[src/rtl/config_chain_loader.sv]
// Transmit end of the configuration shift chain: serializes host words
// LSB-first into the chain, strobes set, and returns the tail bits as readback.
module config_chain_loader #(
    parameter int WORD_W    = 32,
    parameter int CHAIN_LEN = 1024,
    parameter int CNT_W     = $clog2(CHAIN_LEN + 1)
) (
    input  logic              clk,
    input  logic              rst,
    input  logic              start,
    input  logic              abort,
    output logic              busy,
    output logic              done,
    input  logic [WORD_W-1:0] word_in,
    input  logic              word_valid,
    output logic              word_ready,
    output logic              cfg_shift,
    output logic              cfg_cen,
    output logic              cfg_set,
    input  logic              cfg_tail,
    output logic [WORD_W-1:0] rb_word,
    output logic              rb_valid
);

    localparam int WC_W = $clog2(WORD_W + 1);

    typedef enum logic [2:0] {
        S_IDLE,
        S_WAIT,
        S_SHIFT,
        S_SET,
        S_DONE
    } state_t;

    state_t            r_state;
    logic [WORD_W-1:0] r_tx;
    logic [WORD_W-1:0] r_rb;
    logic [WORD_W-1:0] r_rb_word;
    logic [WC_W-1:0]   r_wcnt;
    logic [CNT_W-1:0]  r_bits;
    logic              r_shift;
    logic              r_cen;
    logic              r_set;
    logic              r_done;
    logic              r_rb_valid;

    logic [WC_W-1:0]   w_wcnt_nx;
    logic [CNT_W-1:0]  w_bits_nx;
    logic [WORD_W-1:0] w_rb_nx;
    logic [WC_W-1:0]   w_rb_sh;
    logic [WORD_W-1:0] w_rb_just;
    logic              w_last;
    logic              w_leave;

    assign w_wcnt_nx = r_wcnt + WC_W'(1);
    assign w_bits_nx = r_bits + CNT_W'(1);
    assign w_rb_nx   = {cfg_tail, r_rb[WORD_W-1:1]};
    assign w_last    = (w_bits_nx == CNT_W'(CHAIN_LEN));
    assign w_leave   = w_last || (w_wcnt_nx == WC_W'(WORD_W));
    // A short final word sits in the top bits; slide it down to bit 0.
    assign w_rb_sh   = WC_W'(WORD_W) - w_wcnt_nx;
    assign w_rb_just = w_rb_nx >> w_rb_sh;

    assign busy       = (r_state != S_IDLE);
    assign word_ready = (r_state == S_WAIT);
    assign cfg_shift  = r_shift;
    assign cfg_cen    = r_cen;
    assign cfg_set    = r_set;
    assign done       = r_done;
    assign rb_word    = r_rb_word;
    assign rb_valid   = r_rb_valid;

    always_ff @(posedge clk or negedge rst) begin
        if (!rst) begin
            r_state    <= S_IDLE;
            r_tx       <= '0;
            r_rb       <= '0;
            r_rb_word  <= '0;
            r_wcnt     <= '0;
            r_bits     <= '0;
            r_shift    <= 1'b0;
            r_cen      <= 1'b0;
            r_set      <= 1'b0;
            r_done     <= 1'b0;
            r_rb_valid <= 1'b0;
        end else if (abort && r_state != S_IDLE) begin
            r_state    <= S_IDLE;
            r_shift    <= 1'b0;
            r_cen      <= 1'b0;
            r_set      <= 1'b0;
            r_done     <= 1'b0;
            r_rb_valid <= 1'b0;
        end else begin
            unique case (r_state)
                S_IDLE: begin
                    r_done     <= 1'b0;
                    r_rb_valid <= 1'b0;
                    if (start) begin
                        r_state <= S_WAIT;
                        r_bits  <= '0;
                        r_wcnt  <= '0;
                    end
                end
                S_WAIT: begin
                    r_rb_valid <= 1'b0;
                    if (word_valid) begin
                        r_state <= S_SHIFT;
                        r_shift <= word_in[0];
                        r_tx    <= word_in >> 1;
                        r_cen   <= 1'b1;
                        r_wcnt  <= '0;
                        r_rb    <= '0;
                    end
                end
                S_SHIFT: begin
                    r_rb   <= w_rb_nx;
                    r_wcnt <= w_wcnt_nx;
                    r_bits <= w_bits_nx;
                    if (w_leave) begin
                        r_cen      <= 1'b0;
                        r_shift    <= 1'b0;
                        r_rb_valid <= 1'b1;
                        r_rb_word  <= w_rb_just;
                        if (w_last) begin
                            r_state <= S_SET;
                            r_set   <= 1'b1;
                        end else begin
                            r_state <= S_WAIT;
                        end
                    end else begin
                        r_shift <= r_tx[0];
                        r_tx    <= r_tx >> 1;
                    end
                end
                S_SET: begin
                    r_state    <= S_DONE;
                    r_set      <= 1'b0;
                    r_done     <= 1'b1;
                    r_rb_valid <= 1'b0;
                end
                S_DONE: begin
                    r_state <= S_IDLE;
                    r_done  <= 1'b0;
                end
                default: begin
                    r_state <= S_IDLE;
                end
            endcase
        end
    end

endmodule

[config.mk]
export PLATFORM = asap7
export DESIGN_NAME = config_chain_loader
export DESIGN_NICKNAME = d
export VERILOG_FILES = /design/src/rtl/config_chain_loader.sv
export SDC_FILE = /design/constraint.sdc
export NUM_CORES = 1
export LEC_CHECK = 0
export ABC_CLOCK_PERIOD_IN_PS = 734
export BUFFER_PORTS_ARGS = -buffer_cell BUFx4_ASAP7_75t_R
export CORE_ASPECT_RATIO = 0.6
export CORE_UTILIZATION = 50
export CORNER = TC
export DETAILED_ROUTE_END_ITERATION = 8
export PLACE_DENSITY = 0.71
export SYNTH_ARGS = -nofsm -noshare
export SYNTH_HDL_FRONTEND = slang
export SYNTH_SLANG_ARGS = --single-unit
[constraint.sdc]
# times in ps, capacitances in fF
create_clock -name clk -period 734 [get_ports clk]
set_clock_uncertainty 15 [all_clocks]
set_input_delay 183.5 -clock clk [delete_from_list [all_inputs] [get_ports clk]]
set_output_delay 183.5 -clock clk [all_outputs]
set_load 2 [all_outputs]
==> results of run 1 <==
-- flip-flops by register name (all words and copies together), names as in the netlist --
signal	count
cfg_shift	1
r_state	3
cfg_cen	1
done	1
r_bits	11
r_tx	31
rb_word	32
r_rb	31
r_wcnt	6
rb_valid	1
cfg_set	1
-- worst paths after layout --
kind,slack [ps],end,cells after the start
min in group asynchronous,104,r_tx[25],1
min,41,r_tx[28],1
max reg2reg,274,rb_word[8],7
max,258,word_ready,3
min reg2reg,41,r_tx[28],1
max in group asynchronous,440,r_rb[4],2
-- through the flow --
step                power [uW]  std cells  hold WS, ps
floorplan                454.0        900        39.40
global placement         487.9       1007        41.75
detailed placement       490.0       1007        42.05
CTS                      698.1       1039        41.78
global route             722.7       1039        43.34
finish                   698.7       1039        41.37
-- cells in the mapped netlist (all sizes together) (7+ instances only) --
cell type,instances,area (sq um)
AO32,35,4.082
AO21,49,4.316
OA211,68,7.932
OR3,29,2.537
BUF,60,4.768
OR2,17,1.487
AND3,26,2.508
INV,86,3.762
AO221,7,1.021
NAND2,75,6.561
AOI21,39,4.549
AO22,23,3.018
AO211,7,1.633
NOR2,11,0.9623
OA21,47,4.797
AOI22,7,1.021
AND2,37,3.295
DFFASRHQN,119,45.11
-- per-layer routing --
metal  global-route usage  vias to the layer above
M2                 0.2962                     4600
M5                0.02145                        0
M3                 0.1531                      580
M1                      -                     3020
M6                      0                        0
M7                      0                        -
M4                0.04040                       65
-- cell families after synthesis --
logic type,share of synthesized area
AOI/OAI and AO/OA,0.3313
and+or+nand+nor,0.1723
buffers and inverters,0.07816
DFF,0.4134
xor gates and xnor gates,0.004409
other,0.0004008
-- power groups by stage --
stage | Clock [uW] | Combinational [uW] | Sequential, uW
2_1_floorplan | 0 | 232 | 222
3_3_place_gp | 0 | 260 | 228
3_5_place_dp | 0 | 263 | 227
4_1_cts | 211 | 262 | 225
5_1_grt | 218 | 277 | 228
6_report | 209 | 264 | 225
-- layout make-up --
type,instances,share of cell area
clock inverters,12,0.008834
repair buffers,83,0.06672
flip-flops and latches,119,0.3596
well taps,84,0.01953
tie cells,119,0.04150
clock buffers,20,0.03173
multi-input cells,516,0.4421
inverters,86,0.02999
-- worst max-delay path: cells and delay by family (launching register included) --
family	cells	cell delay [ps]
simple gates	1	48
buf+inv	2	64
flops	1	78
==> results.toml, run 1 <==
[finish]
layout.nets = 980
area_delta_synth_final_pct = 14.94
final_util = 0.5819
final-seq-area_sq_um = 45.11
n_antenna_cell = 0
multi_input_area_sq_um = 55.45
layout-drive-gt1-share = 0.3267
filler_cell_count = 1172
final_cell_mix = "DFFASRHQNx1, TIEHIx1, INVx1"
finalInstanceArea_sq_um = 125.4

[power_and_ir_drop]
vdd.ir_drop.worst_mv = 3.300
pwr-share-comb = 0.378
p_int_uw = 429.9
p_clk_frac = 0.300
p_leak_uw = 0.1043
power_switching_uw = 268.8
power_frac_seq = 0.322
powerDensity_mw_per_mm2 = 5571
swShare = 0.3846

[job]
drv_cap = 0

[global_route]
grt_pass1_wl_mm = 3.654
grt-ovfl-total = 0
grt.total_usage = 0.1022
grt_pass1_vias = 6942
grt_max_degree = 96

[timing]
worst_slew_margin_rel = 0.02485
period_needed_ps = 476.0
finalHoldViolations = 0
fmax_ghz = 2.101
slew_violations = 0
tightest_slew_ps = 312.0
finalSetupTns_ps = 0
final_min_period_over_clock_period = 0.6484
worst_slack_ps = 258.0
setup_viol = 0
rsz0062_at_grt = "no"

[clock_network]
clock_latency_ps = 86
h-tree-depth = 4
ctsResizeCount = 0
cts_buffers = 17
post-cts-setup-buffer-count = 0
root_buffer = "BUFx4"
cts_tree = "done"
hold_buffers = 0
clk_path_buf_depth = 2
clkSinkCount = 119
clkTransAtPathRegs_ps = 16

[setup_path]
worstPathMaxFanout = 7
path_cells = "INVx1 -> AND3x1 -> BUFx4"
r2r_start = "r_wcnt[0]"
max_stage_delay_ps = 78
cp.arrival_ps = 277
required_ps = 536
crit_slowest_cell = "DFFASRHQNx1"
cp-end-kind = "output pin"
worstSetupStartpointType = "flop"
worstSetupStartpoint = "r_state[0]"
worstSetupPathType = "flop to output pin"

[drt]
vias_per_cell = 7.955
final_antenna_net_count = 0
via_count = 8265
drtIter0Drc = 218
routed_wl_mm = 2.336
wl_m2_mm = 1.046
top_layer_used = "M5"
drc = 0
dr.pass1.iters = 4
wire_per_inst_microns = 2.248
wl_m4_microns = 316
wl_m3_microns = 926

[die]
rows = 42
dieWidth_microns = 21.07
chipHeight_microns = 13.44
start_util = 0.5063
die_area_sq_um = 283.3
ios = 77
core-area_sq_um = 215.6

[synthesis]
yosysWarnings = 1
synth-seq-area-share = 0.4134
synthFlopType = "DFFASRHQNx1"
async_flop_share = 1.000
netlist_instances = 782
synth-seq-cells = 119
netlist_area_sq_um = 109.1
synth_cell_types = 41
avgSynthCellArea_sq_um = 0.1396

[place]
io_buffers = 76
dpl_cell_area_sq_um = 120.3
dp_hpwl_mm = 1.684
place_ws_ps = 189.1
gp_congestion = 0.5808

[run_status]
status = "finished clean"

[worst_hold_path]
hold_path.startpoint = "r_tx[28]"
hp-class = "flop to flop"
Note: power is estimated with default switching activity, not from simulation.
==> inputs of run 2 (changes only) <==
--- a/config.mk
+++ b/config.mk
@@ -5,13 +5,13 @@
 export SDC_FILE = /design/constraint.sdc
 export NUM_CORES = 1
 export LEC_CHECK = 0
-export ABC_CLOCK_PERIOD_IN_PS = 734
+export ABC_CLOCK_PERIOD_IN_PS = 410
 export BUFFER_PORTS_ARGS = -buffer_cell BUFx4_ASAP7_75t_R
 export CORE_ASPECT_RATIO = 0.6
 export CORE_UTILIZATION = 50
 export CORNER = TC
 export DETAILED_ROUTE_END_ITERATION = 8
-export PLACE_DENSITY = 0.71
+export PLACE_DENSITY = 0.73
 export SYNTH_ARGS = -nofsm -noshare
 export SYNTH_HDL_FRONTEND = slang
 export SYNTH_SLANG_ARGS = --single-unit
==> constraint.sdc (replaced) <==
# times in ps, capacitances in fF
create_clock -name clk -period 410 [get_ports clk]
set_clock_uncertainty 15 [all_clocks]
set_input_delay 102.5 -clock clk [delete_from_list [all_inputs] [get_ports clk]]
set_output_delay 102.5 -clock clk [all_outputs]
set_load 2 [all_outputs]
==> results.toml, run 2 (synthesis results as in run 1) <==
[global_route]
grt_pass1_vias = 6930
grt-ovfl-total = 0
grt_pass1_wl_mm = 3.759
grt.total_usage = 0.1050
grt_max_degree = 120

[setup_path]
crit_cells = 3
crit_slowest_cell = "DFFASRHQNx1"
worstSetupStartpoint = "r_state[2]"
crit_family = "flip-flops"
worstSetupPathType = "flop to output pin"
required_ps = 293
r2r_cells = 6
path_cells = "AND2x2 -> NAND2x1 -> BUFx4"
r2r_start = "r_bits[0]"
crit_buf_inv = 1
cp.arrival_ps = 276
max_stage_delay_ps = 79
worstPathMaxFanout = 8
worstSetupStartpointType = "flop"
cp-end-kind = "output pin"

[timing]
finalSetupTns_ps = 0
tightest_slew_ps = 258.8
slew_violations = 0
period_needed_ps = 393.5
final_min_period_over_clock_period = 0.9597
rsz0062_at_grt = "no"
setup_viol = 0
finalHoldViolations = 0
holdWs_ps = 19.47
fmax_ghz = 2.541
worst_slew_margin_rel = 0.1911

[finish]
layout.nets = 994
largest_reg_flops = 32
final_cell_mix = "DFFASRHQNx1, TIEHIx1, INVx1"
area_delta_synth_final_pct = 16.83
finalInstanceArea_sq_um = 127.5
layout-drive-gt1-share = 0.3375
n_antenna_cell = 0

[clock_network]
cts_buffers = 17
h-tree-depth = 4
cts_tree = "done"
clkTransAtPathRegs_ps = 14
clkSinkCount = 119
clk_path_buf_depth = 2
clock_latency_ps = 84
hold_buffers = 0
root_buffer = "BUFx4"

[drt]
drc = 0
via_count = 8476
final_antenna_net_count = 0
dr.pass1.iters = 4
wire_per_inst_microns = 2.301
routed_wl_mm = 2.423
drtIter0Drc = 296
vias_per_cell = 8.049

[die]
ios = 77
chipHeight_microns = 13.44
start_util = 0.5063
rows = 42
core-area_sq_um = 215.6
dieWidth_microns = 21.07
die_area_sq_um = 283.3

[place]
io_buffers = 76
dp_hpwl_mm = 1.765
gp_congestion = 0.5845
dpl_cell_area_sq_um = 121.7

[run_status]
status = "finished clean"

[power_and_ir_drop]
p_leak_uw = 0.1084
powerDensity_mw_per_mm2 = 10160
vdd.ir_drop.worst_mv = 6.421

[job]
drv_cap = 0

[worst_hold_path]
hp-class = "primary input to async pin"
run 2: changes by cell type in the layout (fill, tap and decap cells not counted), moves of 2 or more:
cell	previous run	this run
INVx4	5	1
BUFx6f	0	2
BUFx8	0	4
INVx5	4	1
BUFx3	7	17
BUFx10	19	23
BUFx2	0	3
run 2: cell type report:
| type | count | area (sq um) |
|---|---|---|
| timing repair buffer | 97 | 9.944 |
| tap | 84 | 2.449 |
| clock inverter | 3 | 0.2624 |
| clock buffer | 29 | 5.307 |
| sequential | 119 | 45.11 |
| inverter | 86 | 3.762 |
| fill | 1173 | 88.05 |
| multi-input combinational | 516 | 55.46 |
| tie | 119 | 5.205 |
run 2: layer usage:
layer | GRT usage | up-vias | routed length, microns | share of wire
M1 | - | 3048 | - | -
M2 | 0.3128 | 4646 | 1050 | 0.43
M3 | 0.1541 | 703 | 959 | 0.40
M4 | 0.03691 | 77 | 364 | 0.15
M5 | 0.02160 | 2 | 47 | 0.019
M6 | 0 | 0 | 0 | 0
M7 | 0 | - | 0 | 0
run 2: what timing repair did:
item	in CTS	in global routing
setup buffers	0	2
setup endpoints to repair	0	1
gates resized for setup	0	1
run 2: final timing paths:
check | endpoint | slack, ps
worst max-delay path | busy | 17
worst min-delay path | r_tx[12] | 19
worst max register to register | rb_word[3] | 39
worst min register to register | r_tx[4] | 41
max in group asynchronous | r_rb[18] | 263
min in group clk | done | 27
run 2: where the power goes:
group,internal (uW),switching [uW],total [uW],leakage [uW]
clock,264,142,405,0.00803
combinational,217,269,486,0.0816
sequential,346,58.9,405,0.0188
total,826,470,1300,0.108
run 2: worst reg2reg max path, stage by stage, from the launching register on:
cell and delay (ps):
DFFASRHQNx1 75, OR3x1 47, OR5x1 67, AOI21x1 40, AND3x4 50, AND3x1 36
AO211x2 24
run 2: stage by stage:
step | setup WS, ps | total power [uW] | util | instances
2_1_floorplan | 51.02 | 812.8 | - | 900
3_3_place_gp | 51.18 | 883.4 | 0.5648 | 1019
3_5_place_dp | 46.22 | 886.2 | 0.5648 | 1019
4_1_cts | 7.045 | 1291 | 0.5906 | 1051
5_1_grt | 4.138 | 1340 | 0.5915 | 1053
6_report | 16.51 | 1296 | 0.5915 | 1053
==> inputs of run 3 (changes only) <==
--- a/config.mk
+++ b/config.mk
@@ -11,7 +11,8 @@
 export CORE_UTILIZATION = 50
 export CORNER = TC
 export DETAILED_ROUTE_END_ITERATION = 8
-export PLACE_DENSITY = 0.73
+export HOLD_SLACK_MARGIN = 10.0
+export PLACE_DENSITY_LB_ADDON = 0.05
 export SYNTH_ARGS = -nofsm -noshare
 export SYNTH_HDL_FRONTEND = slang
 export SYNTH_SLANG_ARGS = --single-unit
==> results.toml, run 3 (synthesis results as in run 1) <==
[finish]
multi_input_area_sq_um = 55.45
layout.nets = 992
largest_reg_flops = 32
finalInstanceArea_sq_um = 126.9
area_delta_synth_final_pct = 16.33
final-seq-area_sq_um = 45.11
n_antenna_cell = 0
instances_no_fill = 1048
layout-drive-gt1-share = 0.3330
final_cell_mix = "DFFASRHQNx1, TIEHIx1, INVx1"
filler_cell_count = 1157

[clock_network]
h-tree-depth = 4
ctsResizeCount = 0
clk_path_buf_depth = 2
hold_buffers = 0
clkSinkCount = 119
cts_tree = "done"
clock_latency_ps = 85
root_buffer = "BUFx4"
post-cts-setup-buffer-count = 0
clkTransAtPathRegs_ps = 14
cts_buffers = 17

[drt]
wl_m2_microns = 982
final_antenna_net_count = 0
dr.pass1.iters = 4
drc = 0
routed_wl_mm = 2.466
wl_m4_microns = 297
top_layer_used = "M5"
drtIter0Drc = 262
wire_per_inst_microns = 2.353
vias_per_cell = 8.160
wl_m3_mm = 1.127
via_count = 8552

[timing]
rsz0062_at_grt = "no"
fmax_ghz = 2.504
finalSetupTns_ps = 0
slew_violations = 0
worst_slew_margin_rel = 0.4169
period_needed_ps = 399.4
tightest_slew_ps = 186.6
setup_viol = 0
finalHoldViolations = 0
final_min_period_over_clock_period = 0.9742

[global_route]
grt_pass1_vias = 7581
grt.total_usage = 0.1080
grt-ovfl-total = 0
grt_pass1_wl_mm = 3.894
grt_max_degree = 89

[setup_path]
cp.arrival_ps = 282
r2r-end = "rb_word[2]"
r2r_cells = 7
crit_family = "flip-flops"
r2r_start = "r_wcnt[1]"
worstSetupStartpointType = "flop"
crit_buf_inv = 2
path_cells = "INVx1 -> AND3x1 -> BUFx4"
worstSetupPathType = "flop to output pin"
cp-end-kind = "output pin"
reg2reg_slack_ps = 25
max_stage_delay_ps = 80
required_ps = 293
crit_slowest_cell = "DFFASRHQNx1"
worstPathMaxFanout = 7

[die]
core-area_sq_um = 215.6
dieWidth_microns = 21.07
rows = 42
die_area_sq_um = 283.3
chipHeight_microns = 13.44
ios = 77
start_util = 0.5063

[place]
dp.cells = 1019
gp_congestion = 0.5791
dpl_cell_area_sq_um = 121.9
dp_hpwl_mm = 1.793
io_buffers = 76

[run_status]
status = "finished clean"

[worst_hold_path]
hp-class = "primary input to async pin"

[power_and_ir_drop]
vdd.ir_drop.worst_mv = 3.680
p_leak_uw = 0.1081
powerDensity_mw_per_mm2 = 9975

[job]
drv_cap = 0
## run 3: cell count changes in the layout (fill, tap and decap cells not counted), moves of 2 or more
cell | before | now
BUFx8 | 4 | 2
BUFx10 | 23 | 20
BUFx2 | 3 | 1
BUFx3 | 17 | 15
## run 3: cell type report
type	count	area share
clock inverters	5	0.003331
well taps	84	0.01929
flip-flops and latches	119	0.3553
inverters	86	0.02963
repair buffers	95	0.07833
clock buffers	24	0.03629
tie cells	119	0.04100
multi-input cells	516	0.4368
## run 3: worst max-delay path by stage
stage                     slack [ps]     endpoint  depth (start not counted)       start
final                             11   word_ready                          3  r_state[0]
after global placement            43   rb_word[5]                          8       abort
after detailed placement          40   rb_word[5]                          8       abort
after floorplan                   51  rb_word[24]                          8       abort
after CTS                         11   word_ready                          3  r_state[0]
after global routing             0.1   word_ready                          3  r_state[0]
## run 3: metal layers
metal,vias up,global-route usage
M1,3041,-
M2,4804,0.2696
M3,616,0.1955
M4,91,0.04430
M5,0,0.02351
M6,0,0
M7,-,0
## run 3: per-stage QoR
stage               hold slack, ps  utilization  setup slack (ps)  power, uW
global route                 10.64       0.5889            0.1112       1308
floorplan                    39.40            -             51.02      812.8
global placement             41.45       0.5656             43.30      879.0
CTS                          16.84       0.5889             10.77       1263
finish                       15.84       0.5889             10.58       1266
detailed placement           42.06       0.5656             39.97      885.7
## run 3: where the power goes
group | internal [uW] | total, uW | switching (uW)
clock network | 235 | 378 | 144
registers | 345 | 402 | 57.0
logic | 216 | 486 | 270
